<file path="config.mk">
export PLATFORM = asap7
export DESIGN_NAME = aes_host_link
export DESIGN_NICKNAME = d
export VERILOG_FILES = /design/src/rtl/aes_link_pkg.sv /design/src/rtl/link_timer.sv /design/src/rtl/aes_host_link.sv
export SDC_FILE = /design/constraint.sdc
export NUM_CORES = 1
export LEC_CHECK = 0
export ABC_AREA = 0
export BUFFER_PORTS_ARGS = -buffer_cell BUFx2_ASAP7_75t_R
export CAP_MARGIN = 15
export CELL_PAD_IN_SITES_DETAIL_PLACEMENT = 2
export CELL_PAD_IN_SITES_GLOBAL_PLACEMENT = 2
export CORE_ASPECT_RATIO = 1.4
export CORE_MARGIN = 1
export CORE_UTILIZATION = 39
export CORNER = WC
export CTS_CLUSTER_DIAMETER = 8
export DETAILED_ROUTE_END_ITERATION = 7
export GPL_ROUTABILITY_DRIVEN = 1
export PLACE_DENSITY = 0.91
export SETUP_SLACK_MARGIN = 15.0
export SYNTH_ARGS = -nofsm -noshare
export SYNTH_HDL_FRONTEND = slang
export SYNTH_HIERARCHICAL = 1
export SYNTH_MINIMUM_KEEP_SIZE = 0
export SYNTH_SLANG_ARGS = --single-unit
</file>
<file path="constraint.sdc">
# times in ps, capacitances in fF
create_clock -name clk -period 670 [get_ports clk]
set_input_delay 33.5 -clock clk [delete_from_list [all_inputs] [get_ports clk]]
set_output_delay 33.5 -clock clk [all_outputs]
set_load 3 [all_outputs]
</file>
<file path="src/rtl/aes_link_pkg.sv">
// Shared definitions for the AES128 UART host link: FSM encoding and frame constants.
package aes_link_pkg;

  typedef enum logic [2:0] {
    IDLE,
    SEND,
    WAIT_TX,
    RECV,
    DONE
  } link_state_e;

  localparam int TX_BYTES = 32;
  localparam int RX_BYTES = 16;
  localparam int TIMEOUT  = 2_000_000;

endpackage

</file>
<file path="src/rtl/link_timer.sv">
// Reply inactivity timer: a loadable down-counter that stops at zero and flags expiry.
module link_timer #(
  parameter int TMR_W    = 21,
  parameter int LOAD_VAL = 2_000_000
) (
  input  logic clk,
  input  logic rst_n,
  input  logic load,
  input  logic tick,
  output logic expired
);

  logic [TMR_W-1:0] cnt;

  always_ff @(posedge clk or negedge rst_n) begin
    if (!rst_n) begin
      cnt <= '0;
    end else if (load) begin
      cnt <= TMR_W'(LOAD_VAL);
    end else if (tick && (cnt != '0)) begin
      cnt <= cnt - TMR_W'(1);
    end
  end

  assign expired = (cnt == '0);

endmodule

</file>
<file path="src/rtl/aes_host_link.sv">
// Host side of the AES128 UART link: sends plaintext+key as a 32-byte request
// and assembles the 16-byte ciphertext reply into one 128-bit result.
module aes_host_link #(
  parameter int TX_BYTES = aes_link_pkg::TX_BYTES,
  parameter int RX_BYTES = aes_link_pkg::RX_BYTES,
  parameter int TIMEOUT  = aes_link_pkg::TIMEOUT,
  parameter int TMR_W    = 21
) (
  input  logic         clk,
  input  logic         rst_n,
  input  logic         start_in,
  input  logic [127:0] plaintext_in,
  input  logic [127:0] key_in,
  output logic         busy_out,
  output logic [127:0] result_out,
  output logic         done_out,
  output logic         timeout_out,
  output logic         tx_dv_out,
  output logic [7:0]   tx_byte_out,
  input  logic         tx_active_in,
  input  logic         tx_done_in,
  input  logic         rx_dv_in,
  input  logic [7:0]   rx_byte_in
);

  import aes_link_pkg::*;

  localparam logic [5:0] TX_LAST = 6'(TX_BYTES - 1);
  localparam logic [4:0] RX_LAST = 5'(RX_BYTES - 1);

  link_state_e  state;
  logic [255:0] req_sh;
  logic [119:0] reply;
  logic [5:0]   tx_cnt;
  logic [4:0]   rx_cnt;
  logic         tmr_load;
  logic         tmr_tick;
  logic         tmr_expired;

  // Timer restarts when the reply phase opens and on every accepted reply byte.
  assign tmr_load = ((state == WAIT_TX) && tx_done_in && (tx_cnt == TX_LAST)) ||
                    ((state == RECV) && rx_dv_in);
  assign tmr_tick = (state == RECV);

  link_timer #(
    .TMR_W   (TMR_W),
    .LOAD_VAL(TIMEOUT)
  ) u_timer (
    .clk    (clk),
    .rst_n  (rst_n),
    .load   (tmr_load),
    .tick   (tmr_tick),
    .expired(tmr_expired)
  );

  always_ff @(posedge clk or negedge rst_n) begin
    if (!rst_n) begin
      state       <= IDLE;
      tx_cnt      <= '0;
      rx_cnt      <= '0;
      busy_out    <= 1'b0;
      result_out  <= '0;
      done_out    <= 1'b0;
      timeout_out <= 1'b0;
      tx_dv_out   <= 1'b0;
      tx_byte_out <= '0;
    end else begin
      tx_dv_out   <= 1'b0;
      tx_byte_out <= '0;
      done_out    <= 1'b0;
      timeout_out <= 1'b0;
      case (state)
        IDLE: begin
          if (start_in) begin
            state    <= SEND;
            busy_out <= 1'b1;
            tx_cnt   <= '0;
            rx_cnt   <= '0;
          end
        end
        SEND: begin
          if (!tx_active_in) begin
            tx_dv_out   <= 1'b1;
            tx_byte_out <= req_sh[255:248];
            state       <= WAIT_TX;
          end
        end
        WAIT_TX: begin
          if (tx_done_in) begin
            tx_cnt <= tx_cnt + 6'd1;
            state  <= (tx_cnt == TX_LAST) ? RECV : SEND;
          end
        end
        // The last reply byte goes straight into result_out so done_out follows it by one clock.
        RECV: begin
          if (rx_dv_in) begin
            rx_cnt <= rx_cnt + 5'd1;
            if (rx_cnt == RX_LAST) begin
              result_out <= {reply, rx_byte_in};
              done_out   <= 1'b1;
              busy_out   <= 1'b0;
              state      <= DONE;
            end
          end else if (tmr_expired) begin
            timeout_out <= 1'b1;
            busy_out    <= 1'b0;
            state       <= DONE;
          end
        end
        DONE: begin
          state <= IDLE;
        end
        default: begin
          state <= IDLE;
        end
      endcase
    end
  end

  // Frame data paths carry no reset; the FSM decides when their contents matter.
  always_ff @(posedge clk) begin
    if ((state == IDLE) && start_in) begin
      req_sh <= {plaintext_in, key_in};
    end else if ((state == WAIT_TX) && tx_done_in) begin
      req_sh <= {req_sh[247:0], 8'h00};
    end
    if ((state == RECV) && rx_dv_in) begin
      reply <= {reply[111:0], rx_byte_in};
    end
  end

endmodule

</file>
Word level (Yosys, flattened, before mapping)
Index checks and enable logic that the tools add are counted.
Operators by class
  $add $sub $neg: 3
  equality and inequality tests: 11
  muxes and demuxes: 33
  reduce and logical (&&, ||, !) cells: 18
Operators by type and width (count)
  256-bit 2-to-1 mux: 2
  21-bit 2-to-1 mux: 2
  21-bit zero test: 1
  21-bit nonzero test: 1
  21-bit by 1-bit subtractor with 21-bit output, second input constant: 1
  3-bit 2-to-1 mux: 6
  8-bit 2-to-1 mux: 2
  1-bit 2-to-1 mux: 12
  6-bit 2-to-1 mux: 2
  3-bit case mux with 4 select lines: 1
  6-bit case mux with 2 select lines: 1
  5-bit 2-to-1 mux: 2
  5-bit case mux with 2 select lines: 1
  3-bit AND reduction: 3
  2-bit != test, second input constant: 4
  2-bit nonzero test: 4
  6-bit by 1-bit adder with 6-bit output, second input constant: 1
  3-bit by 2-bit equality test with 1-bit output, second input constant: 2
  6-bit by 5-bit equality test with 1-bit output, second input constant: 1
  3-bit != test, second input constant: 2
  5-bit by 1-bit adder with 5-bit output, second input constant: 1
  5-bit by 4-bit equality test with 1-bit output, second input constant: 1
  1-bit logical AND: 5
  5-bit AND reduction: 1
  other kinds (6): 6
Word-level totals
  flip-flop bits (word level): 551
  input port bits: 270
  output and inout bits: 140
  logic and storage cells: 77

Depth between registers and ports, before layout
Gate-level depths: netlist of run 1.
  depth after elaboration: 5
  gate-level depth with buffers: 10
  mapped depth without buffers: 7

Cells and area by module
Netlist of run 1, hierarchy kept.
By module, submodules not included
  aes_host_link: times used 1, cells an instance 1926, area an instance 300.538 um2, seq. area each 168.020 um2
  link_timer: times used 1, cells an instance 106, area an instance 17.059 um2, seq. area each 7.961 um2

Worst setup path before layout of run 1
OpenSTA, ideal clock, no wires.
  path type: register to register
  from: reg state[2]
  to: reg u_timer.cnt[12]
  setup time: 33.5 ps
  arrival: 520.1 ps
  data required time: 636.5 ps
  path slack: 116.4 ps
  stages on the path, launching flop included: 11
  buffers on the path: 3
  period minus slack after synthesis: 553.6 ps
  cell sequence: DFFASRHQNx1 > INVx1 > OR3x1 > INVx2 > BUFx2 > BUFx2 > AND3x1 > BUFx6f > AND4x2 > XNOR2x1 > AND2x4
On the way
  elaborated cells between the ends (all ways): 9
  classes of those cells: eq/ne (2); mux (1); reduce/logical (6)
RTL lines
  from (decl): line aes_host_link.sv:31  | link_state_e state;
  from (signal assigned): line aes_host_link.sv:91  | state <= (tx_cnt == TX_LAST) ? RECV : SEND;
  3-bit by 2-bit equality test with 1-bit output (*): line aes_host_link.sv:43  | assign tmr_tick = (state == RECV);
  via tmr_tick: line aes_host_link.sv:37  | logic tmr_tick;
  1-bit logical AND: line aes_host_link.sv:42  | ((state == RECV) && rx_dv_in);
  1-bit logical OR: line aes_host_link.sv:41  | assign tmr_load = ((state == WAIT_TX) && tx_done_in && (tx_cnt == TX_LAST)) ||
  21-bit 2-to-1 mux / 2-bit nonzero test (equally long branches)
  to (signal assigned): line link_timer.sv:19  | cnt <= TMR_W'(LOAD_VAL);
  to (signal assigned): line link_timer.sv:21  | cnt <= cnt - TMR_W'(1);
  to (decl): line link_timer.sv:13  | logic [TMR_W-1:0] cnt;
Mark *: on every way through the listed nets, which the timed path passes. The rest lies on a longest branch.
A chain may end at the register's enable or synchronous reset.

Worst setup path in the final report of run 1
  from: reg state[1]
  to: reg req_sh[67]
On the way
  longest elaborated chain between the ends: 3
  elaborated cells between the ends (all ways): 6
  classes of those cells: eq/ne (1); mux (1); reduce/logical (4)
RTL lines
  3-bit by 2-bit equality test with 1-bit output / 3-bit zero test (equally long branches): line aes_host_link.sv:124, aes_host_link.sv:122
  1-bit logical AND, on equally long branches: line aes_host_link.sv:124, aes_host_link.sv:122
  2-bit nonzero test (no source line) / 256-bit 2-to-1 mux (equally long branches)
  to (signal assigned): line aes_host_link.sv:123  | req_sh <= {plaintext_in, key_in};
  to (signal assigned): line aes_host_link.sv:125  | req_sh <= {req_sh[247:0], 8'h00};
  to (decl): line aes_host_link.sv:32  | logic [255:0] req_sh;
Several ways; a longest one is shown, not always the timed one.

==> impl_metrics.csv, run 1 <==
group,metric,value,unit
outcome,status,"complete, no violations",
detailed_routing,route.m3.wl,6.96,mm
clock_tree,cts.sinks,551,
logic_synthesis,yosysTopAreaCell,"DFFHQNx1",
placement,io_buffers,409,
cells_and_area,drive_gt1_frac,0.527,
logic_synthesis,synth-seq-area-share,0.554,
detailed_routing,avgRoutedWirePerCell,3.64,µm
logic_synthesis,syn_inst,2032,
pwr,ir_worst_vdd,0.00289,V
detailed_routing,firstDrtPassIters,7,
sta,finalHoldViolCount,0,
sta,fmax,1.58,GHz
clock_tree,cts_hold_buf,558,
detailed_routing,wl_m4,1.53,mm
global_routing,grt_max_degree,88,
detailed_routing,drt_iter0_markers,851,
clock_tree,cts_max_level,1,
critical_path,crit_arrival,755,ps
critical_path,cp_data_required_time,790,ps
floorplan,die_y,35.8,µm
clock_tree,cts_tree,"built",
detailed_routing,route.detailed.drc,0,
clock_tree,cts-root-buf,"BUFx8",
sta,tightestPinTransition,282,ps
sta,period_needed,634,ps
global_routing,grt_overflow,0,
logic_synthesis,syn_area_per_cell,0.156,µm²
pwr,p_int,2070,µW
logic_synthesis,yosysWarningCount,33,
floorplan,die_w,26.1,µm
detailed_routing,totalWireLength,13.3,mm
flow_run,maxCapViolCount,0,
detailed_routing,drtAntennaViolNets,0,
floorplan,die-area,934,µm²
logic_synthesis,yosys.cell_types.count,37,
sta,finalMaxSlewViolations,0,
clock_tree,clk_latency,151,ps
placement,dp_cells,2731,
clock_tree,clock_path_buffers,3,
pwr,p_leak,4.84,µW
critical_path,path_max_fanout,64,
logic_synthesis,syn_area,318,µm²
cells_and_area,area_growth,34.8,%
critical_path,cp-end-kind,"flop",
pwr,switchingPower,1070,µW
clock_tree,post-cts-setup-buffer-count,0,
detailed_routing,drt-m2-wl,4.21,mm
sta,setup_viol,0,
global_routing,grt_use_total,0.137,
detailed_routing,vias,28200,
sta,slew_headroom,0.118,
logic_synthesis,synth_area_leaders,"DFFHQNx1 (35%), DFFASRHQNx1 (21%), AO222x2 (14%)",
cells_and_area,stdcell_area,428,µm²
pwr,pwr-share-comb,0.389,
hold_path,min_path_type,"in2reg",
floorplan,io_pins,410,
cells_and_area,n_antenna_cell,0,
critical_path,worstSetupPathType,"reg2reg",
cells_and_area,nNetsFinal,3659,
clock_tree,numCtsBuffers,30,
sta,fin_worst_hold_slack,5.01,ps
logic_synthesis,ys_ff_latch,551,
logic_synthesis,synth_top_cell_area_share,0.345,
pwr,p_per_area,7350,nW/µm²
placement,place_congestion,0.564,
pwr,power.share.clock,0.187,
global_routing,grt_pass1_vias,24600,
global_routing,grt_pass1_wl,15.8,mm
detailed_routing,vias_per_cell,7.70,
floorplan,start_util,0.394,
sta,rsz0062_at_grt,"false",
cells_and_area,final_cells,3661,
pwr,swShare,0.339,
floorplan,core,806,µm²
sta,tns,0,ps
placement,placed_area,351,µm²
sta,finalCritPeriodShare,0.946,
placement,place_hpwl,6.10,mm
clock_tree,clkTransAtPathRegs,34,ps
floorplan,rows,124,
critical_path,start_kind,"flop",
sta,fin_skew,19.9,ps
pwr,seqPwrFrac,0.424,
## cells by family (layout without fill, tap and decap cells)
logic type             after synthesis  after routing  synth area share
AO/OA/AOI/OAI                      544            544             0.238
AND/OR/NAND/NOR                    343            343            0.0971
XOR/XNOR                            12             12           0.00629
other                                2            175          0.000275
buffers and inverters              580           1788             0.105
flip-flops                         551            551             0.554
## routing by layer
metal,track usage,vias up
M3,0.316,2609
M6,0,0
M2,0.276,15600
M5,0.0302,2
M4,0.0403,395
M7,0,-
M1,-,9564
## cell usage in the layout, fill, tap and decap left out, drive strengths merged
master     count
AND2          18
AND3         125
AND4          13
AND5           5
AO21          17
AO221          1
AO222        248
AO32           8
AOI21        121
BUF         1365
CKINVDC        2
DFFASRHQN    175
DFFHQN       376
INV          421
NAND2        142
NAND3          1
NOR2          21
NOR3           2
OA21         140
OA211          1
OAI21          7
OAI22          1
OR2            3
OR3            9
OR4            2
OR5            2
TIEHI        175
XNOR2          8
XOR2           4
## Yosys cell counts
| master | instances |
|---|---|
| DFFHQNx1 | 376 |
| DFFASRHQNx1 | 175 |
| OR4x1 | 2 |
| OR5x1 | 2 |
| BUFx2 | 135 |
| OAI22x1 | 1 |
| OR3x1 | 9 |
| NOR3x1 | 2 |
| AND4x1 | 11 |
| OAI21x1 | 7 |
| AND3x1 | 124 |
| XOR2x1 | 1 |
| TIEHIx1 | 2 |
| AND2x2 | 17 |
| XNOR2x2 | 4 |
| XOR2x2 | 3 |
| AO222x2 | 248 |
| NAND3x1 | 1 |
| AO221x1 | 1 |
| BUFx12f | 9 |
| AND3x4 | 1 |
| OR2x2 | 3 |
| OA21x2 | 140 |
| NAND2x1 | 142 |
| AND2x4 | 1 |
| BUFx3 | 7 |
| AND5x1 | 5 |
| AO21x1 | 17 |
| INVx2 | 2 |
| XNOR2x1 | 4 |
| NOR2x1 | 21 |
| BUFx6f | 16 |
| INVx1 | 411 |
| AO32x1 | 8 |
| AOI21x1 | 121 |
| OA211x2 | 1 |
| AND4x2 | 2 |
## worst paths after layout
path,from,endpoint,slack [ps],cells after the start
max in group asynchronous,rst_n,result_out[113]$_DFFE_PN0P_,561,6
worst max-delay path,state[1]$_DFFE_PN0P_,req_sh[67]$_DFFE_PP_,36,7
worst min register to register,req_sh[254]$_DFFE_PP_,tx_byte_out[6]$_DFF_PN0_,80,1
min in group asynchronous,rst_n,rx_cnt[3]$_DFFE_PN0P_,30,6
worst min-delay path,plaintext_in[32],req_sh[160]$_DFFE_PP_,5,5
worst max register to register,state[1]$_DFFE_PN0P_,req_sh[67]$_DFFE_PP_,36,7
## registers in the layout, indices dropped and copies added (netlist names)
name / cells
state: 3
busy_out: 1
rx_cnt: 5
done_out: 1
u_timer/cnt: 21
tx_dv_out: 1
timeout_out: 1
tx_byte_out: 8
reply: 120
result_out: 128
req_sh: 256
tx_cnt: 6
## power by group through the flow
stage / Clock, µW / Combinational, µW / Sequential [µW]
6_report: 589 / 1220 / 1330
5_1_grt: 606 / 1240 / 1340
4_1_cts: 581 / 993 / 1280
3_5_place_dp: 0 / 802 / 1300
3_3_place_gp: 0 / 774 / 1300
2_1_floorplan: 0 / 684 / 1280
## worst max-delay path, cell delays in order (launching register included)
cell         delay (ps)
DFFASRHQNx1         134
AND2x2               76
AO21x1               55
NAND2x1              67
BUFx6f               54
BUFx6f               60
AO222x2              81
BUFx2                35
## layout make-up
type / instances / area (µm²)
repair buffers: 1319 / 97.4
multi-input cells: 899 / 108
clock buffers: 46 / 12.1
tie cells: 175 / 7.65
clock inverters: 10 / 1.41
fillers: 5372 / 378
inverters: 413 / 18.1
well taps: 248 / 7.23
flip-flops and latches: 551 / 176
## per-stage QoR
stage,power [µW],utilization,setup WS (ps)
floorplan,1960,-,116
global placement,2070,0.435,143
detailed placement,2110,0.435,128
CTS,2860,0.503,106
global route,3190,0.531,42.0
finish,3150,0.531,35.9
Note: power is estimated with default switching activity, not from simulation.
==> inputs of run 2 (changes only) <==
--- a/config.mk
+++ b/config.mk
@@ -5,19 +5,19 @@
 export SDC_FILE = /design/constraint.sdc
 export NUM_CORES = 1
 export LEC_CHECK = 0
-export ABC_AREA = 0
+export ABC_AREA = 1
 export BUFFER_PORTS_ARGS = -buffer_cell BUFx2_ASAP7_75t_R
 export CAP_MARGIN = 15
 export CELL_PAD_IN_SITES_DETAIL_PLACEMENT = 2
 export CELL_PAD_IN_SITES_GLOBAL_PLACEMENT = 2
 export CORE_ASPECT_RATIO = 1.4
 export CORE_MARGIN = 1
-export CORE_UTILIZATION = 39
+export CORE_UTILIZATION = 30
 export CORNER = WC
 export CTS_CLUSTER_DIAMETER = 8
 export DETAILED_ROUTE_END_ITERATION = 7
 export GPL_ROUTABILITY_DRIVEN = 1
-export PLACE_DENSITY = 0.91
+export PLACE_DENSITY = 0.76
 export SETUP_SLACK_MARGIN = 15.0
 export SYNTH_ARGS = -nofsm -noshare
 export SYNTH_HDL_FRONTEND = slang
==> run 2 against run 1 <==
Compared with the run above: the run now ends with slew limit unresolved; synthesized cell count rose by 18%; via count grew 2.0%; die area increased by 38%; register-to-register slack lost 15 ps; critical path type unchanged; flip-flop and latch count is the same; non-clock buffer count increased by 150; clock power grew 16%.
==> impl_metrics.csv, run 2 <==
group,metric,value,unit
logic_synthesis,synth_top_cell_area_share,0.319,
cells_and_area,utilization,0.420,
detailed_routing,route.detailed.drc,0,
placement,place_congestion,0.549,
pwr,switchingPower,1420,µW
clock_tree,clock_path_buffers,3,
clock_tree,cts-root-buf,"BUFx8",
cells_and_area,largestRegisters,"req_sh (256), result_out (128), reply (120)",
logic_synthesis,synthFlopType,"DFFHQNx1",
placement,io_buffers,409,
placement,place_hpwl,6.34,mm
sta,setup_viol,0,
sta,period_needed,649,ps
floorplan,start_util,0.301,
logic_synthesis,synth_area_leaders,"DFFHQNx1 (32%), DFFASRHQNx1 (19%), OAI21x1 (13%)",
clock_tree,clk_latency,136,ps
pwr,ir_worst_vdd,0.00239,V
logic_synthesis,yosysWarningCount,33,
sta,fmax,1.54,GHz
sta,fin_worst_hold_slack,7.80,ps
logic_synthesis,syn_area,344,µm²
cells_and_area,nNetsFinal,4197,
critical_path,worstSetupPathType,"reg2reg",
sta,tns,0,ps
global_routing,grt_pass1_vias,25600,
detailed_routing,firstDrtPassIters,3,
cells_and_area,final_common_cell,"BUFx2",
clock_tree,numCtsBuffers,39,
global_routing,grt_pass1_wl,15.6,mm
outcome,violations,"slew limit",
pwr,p_int,2230,µW
pwr,power.share.clock,0.187,
logic_synthesis,yosysMostFrequentCell,"INVx1",
hold_path,min_path_type,"in2reg",
logic_synthesis,syn_inst,2389,
cells_and_area,top_register,"req_sh",
logic_synthesis,syn_area_per_cell,0.144,µm²
floorplan,io_pins,410,
logic_synthesis,synthArstFlopShare,0.318,
global_routing,grt_max_degree,77,
pwr,p_per_area,7640,nW/µm²
critical_path,max_stage_delay,113,ps
cells_and_area,area_growth,39.3,%
critical_path,worst_path_max_delay_cell,"DFFASRHQNx1",
sta,fin_skew,15.3,ps
flow_run,maxCapViolCount,0,
clock_tree,cts.sinks,551,
detailed_routing,wl_m4,1.14,mm
detailed_routing,drt-m2-wl,4.67,mm
clock_tree,post-cts-setup-buffer-count,0,
global_routing,grt_use_total,0.0973,
sta,finalMaxSlewViolations,36,
global_routing,grt_overflow,0,
detailed_routing,route.m3.wl,6.55,mm
logic_synthesis,yosysTopAreaCell,"DFFHQNx1",
critical_path,crit_chain,"NAND2x1 > NOR2x1 > NAND2x1 > INVx6 > BUFx6f > BUFx2 > AOI22x1 > BUFx2 > OAI21x1 > BUFx2",
critical_path,path_max_fanout,69,
detailed_routing,drt_iter0_markers,460,
detailed_routing,avgRoutedWirePerCell,2.92,µm
detailed_routing,vias_per_cell,6.65,
floorplan,die-area,1290,µm²
floorplan,core,1140,µm²
cells_and_area,n_antenna_cell,0,
sta,finalHoldViolCount,0,
detailed_routing,drtAntennaViolNets,0,
outcome,status,"finished with violations",
pwr,finalPower,3660,µW
floorplan,die_y,42.1,µm
critical_path,cp_common_cell,"BUFx2",
clock_tree,cts_max_level,2,
sta,finalCritPeriodShare,0.968,
sta,slew_headroom,-0.0560,
detailed_routing,vias,28800,
sta,tightestPinTransition,338,ps
detailed_routing,totalWireLength,12.6,mm
floorplan,die_w,30.6,µm
logic_synthesis,ys_ff_latch,551,
critical_path,cp-end-kind,"flop",
pwr,swShare,0.388,
pwr,pwr-share-comb,0.407,
clock_tree,cts_tree,"built",
cells_and_area,layout_common_cells,"BUFx2 (1443), INVx1 (488), OAI21x1 (386)",
critical_path,cp_data_required_time,794,ps
critical_path,crit_arrival,773,ps
pwr,p_leak,5.57,µW
pwr,seqPwrFrac,0.406,
cells_and_area,largest_reg_flops,256,
floorplan,rows,148,
clock_tree,clkTransAtPathRegs,24,ps
logic_synthesis,synth-seq-area-share,0.512,
cells_and_area,drive_gt1_frac,0.403,
logic_synthesis,yosys-top-cells-count,"INVx1 (488), OAI21x1 (386), DFFHQNx1 (376), AOI22x1 (248), DFFASRHQNx1 (175)",
logic_synthesis,yosys.cell_types.count,34,
critical_path,start_kind,"flop",
## run 2: metrics by stage
| step | setup WS (ps) | area, µm² | cells |
|---|---|---|---|
| finish | 21.2 | 479 | 4326 |
| global placement | 80.9 | 386 | 3244 |
| global route | -0.860 | 479 | 4326 |
| floorplan | 63.5 | 351 | 2562 |
| detailed placement | 68.9 | 386 | 3244 |
| CTS | 30.7 | 453 | 3977 |
## run 2: cell families after synthesis
family,Yosys count,share of synthesized area
AO/OA/AOI/OAI,806,0.283
buffers and inverters,640,0.0969
flip-flops,551,0.512
AND/OR/NAND/NOR,375,0.101
XOR/XNOR,15,0.00700
other,2,0.000254
## run 2: metal layers
layer	global-route usage	up-vias	share of wire
M1	-	10500	-
M2	0.215	16400	0.37
M3	0.208	1635	0.52
M4	0.0365	195	0.090
M5	0.0124	0	0.021
M6	0	0	0
M7	0	-	0
## run 2: worst paths after layout
| check | from | to | slack [ps] | depth (start not counted) |
|---|---|---|---|---|
| max reg2reg | state[2]$_DFFE_PN0P_ | req_sh[92]$_DFFE_PP_ | 21 | 10 |
| min | plaintext_in[75] | req_sh[203]$_DFFE_PP_ | 8 | 6 |
| max in group asynchronous | rst_n | result_out[21]$_DFFE_PN0P_ | 572 | 5 |
| min in group asynchronous | rst_n | result_out[114]$_DFFE_PN0P_ | 22 | 5 |
| min reg2reg | reply[23]$_DFFE_PP_ | result_out[31]$_DFFE_PN0P_ | 65 | 1 |
| max | state[2]$_DFFE_PN0P_ | req_sh[92]$_DFFE_PP_ | 21 | 10 |
## run 2: power by group through the flow
stage,registers [µW],logic (µW),clock network [µW]
final,1480,1490,686
after global routing,1500,1550,717
after CTS,1450,1290,692
after detailed placement,1470,1030,0
after global placement,1460,1020,0
after floorplan,1430,905,0
## run 2: final cells by class
class	instances	area [µm²]
multi-input cells	1196	135
flip-flops and latches	551	176
clock inverters	21	6.12
tie cells	175	7.65
well taps	371	10.8
clock buffers	48	13.2
fillers	7101	663
inverters	495	22.0
repair buffers	1469	109
## run 2: timing repair
action                                  4_1_cts  5_1_grt
endpoints found under the setup margin        0        3
hold buffers                                664      349
hold endpoints to repair                    357      123
## run 2: worst max-delay path, delay by kind of cell (launching register included)
kind | cells | cell delay [ps]
DFF | 1 | 113
and+or+nand+nor | 3 | 149
AOI/OAI and AO/OA | 2 | 57
buffers and inverters | 5 | 280
==> inputs of run 3 (changes only) <==
--- a/config.mk
+++ b/config.mk
@@ -17,6 +17,7 @@
 export CTS_CLUSTER_DIAMETER = 8
 export DETAILED_ROUTE_END_ITERATION = 7
 export GPL_ROUTABILITY_DRIVEN = 1
+export MAX_ROUTING_LAYER = M5
 export PLACE_DENSITY = 0.76
 export SETUP_SLACK_MARGIN = 15.0
 export SYNTH_ARGS = -nofsm -noshare
==> run 3 against run 2 <==
Compared with the run above: the run now ends clean; cell count is 1.4% higher; critical path depth is 1 lower; count of clock-buffer cells in the layout is 3 higher; first-iteration DRC count is 9.3% higher; worst setup slack worse by 6.8 ps; clock skew is 1.1 ps higher; sequential power hardly changed; register-to-register slack worse by 7 ps; clock power is 4.2% higher; wire length is 3.8% higher; critical path type unchanged; largest cell class unchanged; largest power group unchanged.
==> impl_metrics.csv, run 3 (same netlist as run 2, synthesis figures left out) <==
group,metric,value,unit
cells_and_area,multi_input_area,135,µm²
detailed_routing,avgRoutedWirePerCell,2.99,µm
cells_and_area,fill_cells,7176,
critical_path,path_delay_family,"buffers and inverters",
clock_tree,cts.sinks,551,
pwr,ir_worst_vdd,0.00222,V
detailed_routing,firstDrtPassIters,6,
flow_run,maxCapViolCount,0,
global_routing,grt_pass1_vias,25700,
detailed_routing,route.m3.wl,6.73,mm
cells_and_area,largestRegisters,"req_sh (256), result_out (128), reply (120)",
sta,fin_skew,16.4,ps
detailed_routing,drt_iter0_markers,503,
sta,finalCritPeriodShare,0.979,
cells_and_area,register_area,176,µm²
cells_and_area,top_register,"req_sh",
global_routing,grt_use_total,0.127,
detailed_routing,totalWireLength,13.1,mm
detailed_routing,route.detailed.drc,0,
cells_and_area,area_growth,40.5,%
critical_path,r2r-start,"state[0]$_DFFE_PN0P_",
sta,setup_viol,0,
critical_path,worst_path_max_delay_cell,"DFFASRHQNx1",
critical_path,crit_chain,"NAND2x1 > NOR2x1 > NAND2x1 > INVx6 > BUFx5 > AOI22x1 > BUFx2 > OAI21x1 > BUFx2",
floorplan,die_w,30.6,µm
cells_and_area,final_common_cell,"BUFx2",
placement,place_congestion,0.578,
detailed_routing,drt-m2-wl,4.86,mm
critical_path,rr_endpoint,"req_sh[193]$_DFFE_PP_",
cells_and_area,utilization,0.423,
sta,fmax,1.53,GHz
cells_and_area,n_antenna_cell,0,
floorplan,core,1140,µm²
cells_and_area,layout_common_cells,"BUFx2 (1498), INVx1 (488), OAI21x1 (386)",
clock_tree,numCtsBuffers,39,
sta,slew_headroom,0.156,
outcome,status,"complete, no violations",
detailed_routing,vias_per_cell,6.69,
global_routing,grt_overflow,0,
sta,rsz0062_at_grt,"false",
cells_and_area,drive_gt1_frac,0.412,
critical_path,worst-path-buf-inv,4,
clock_tree,clock_path_buffers,3,
global_routing,grt_pass1_wl,15.7,mm
hold_path,min_path_type,"in2async",
detailed_routing,wl_m4,1.22,mm
critical_path,worstSetupPathType,"reg2reg",
sta,fin_worst_hold_slack,5.13,ps
placement,io_buffers,409,
clock_tree,clk_latency,140,ps
critical_path,rr_worst_depth,9,
critical_path,crit_arrival,782,ps
detailed_routing,vias,29400,
critical_path,path_max_fanout,55,
floorplan,io_pins,410,
detailed_routing,drtAntennaViolNets,0,
cells_and_area,nNetsFinal,4256,
floorplan,rows,148,
clock_tree,clkTransAtPathRegs,25,ps
sta,tightestPinTransition,270,ps
pwr,p_leak,5.67,µW
sta,finalMaxSlewViolations,0,
clock_tree,cts_tree,"built",
floorplan,die_y,42.1,µm
sta,finalHoldViolCount,0,
pwr,p_per_area,7750,nW/µm²
clock_tree,post-cts-setup-buffer-count,0,
critical_path,cp_data_required_time,797,ps
critical_path,max_stage_delay,130,ps
clock_tree,cts_max_level,2,
sta,tns,0,ps
floorplan,die-area,1290,µm²
sta,period_needed,656,ps
placement,place_hpwl,6.33,mm
global_routing,grt_max_degree,79,
critical_path,cp-end-kind,"flop",
clock_tree,cts_hold_buf,666,
floorplan,start_util,0.301,
clock_tree,cts-root-buf,"BUFx8",
cells_and_area,largest_reg_flops,256,
critical_path,start_kind,"flop",
critical_path,rrSetupSlack,14,ps
-- run 3: changes by cell type in the layout (fill, tap and decap cells not counted), sizes merged --
cell     delta
BUF        +62
INV         +6
CKINVDC     -6
-- run 3: through the flow --
step                      cell area [µm²]  std cells  power [µW]  setup WS [ps]
after floorplan                       351       2562        2340           63.5
after global placement                386       3250        2490           77.1
after detailed placement              386       3250        2510           67.1
after CTS                             454       3988        3460           65.3
after global routing                  483       4388        3850           2.65
final                                 483       4388        3750           14.4
-- run 3: cell type report --
class,instances,share of cell area
Clock buffer,51,0.0295
Clock inverter,21,0.0101
Inverter,495,0.0455
Multi-Input combinational cell,1196,0.278
Sequential cell,551,0.364
Tap cell,371,0.0224
Tie cell,175,0.0158
Timing Repair Buffer,1528,0.234
-- run 3: worst register-to-register path: stages (launching register included) --
cell and delay [ps]:
DFFASRHQNx1 130, NAND2x1 48, NOR2x1 43, NAND2x1 70
INVx6 42, BUFx5 99, AOI22x1 105, BUFx2 46
OAI21x1 22, BUFx2 42
-- run 3: worst max path at each step --
stage                    startpoint                          to  slack, ps  depth (start not counted)
2_1_floorplan  state[0]$_DFFE_PN0P_  u_timer/cnt[3]$_DFFE_PN0P_         63                         12
3_3_place_gp   state[0]$_DFFE_PN0P_  u_timer/cnt[6]$_DFFE_PN0P_         77                         10
3_5_place_dp   state[0]$_DFFE_PN0P_  u_timer/cnt[5]$_DFFE_PN0P_         67                         10
4_1_cts        state[0]$_DFFE_PN0P_       req_sh[131]$_DFFE_PP_         65                          9
5_1_grt        state[0]$_DFFE_PN0P_       req_sh[153]$_DFFE_PP_          3                          9
6_report       state[0]$_DFFE_PN0P_       req_sh[193]$_DFFE_PP_         14                          9
-- run 3: per-layer routing --
metal / vias to the layer above / share of wire / track usage
M1: 10700 / - / -
M2: 16600 / 0.37 / 0.216
M3: 1834 / 0.51 / 0.209
M4: 224 / 0.093 / 0.0349
M5: 0 / 0.023 / 0.0129
M6: 0 / 0 / -
M7: - / 0 / -
-- run 3: power by group --
group	internal, µW	switching [µW]	leakage [µW]
logic	708	832	3.84
registers	1210	277	1.46
clock network	378	336	0.369
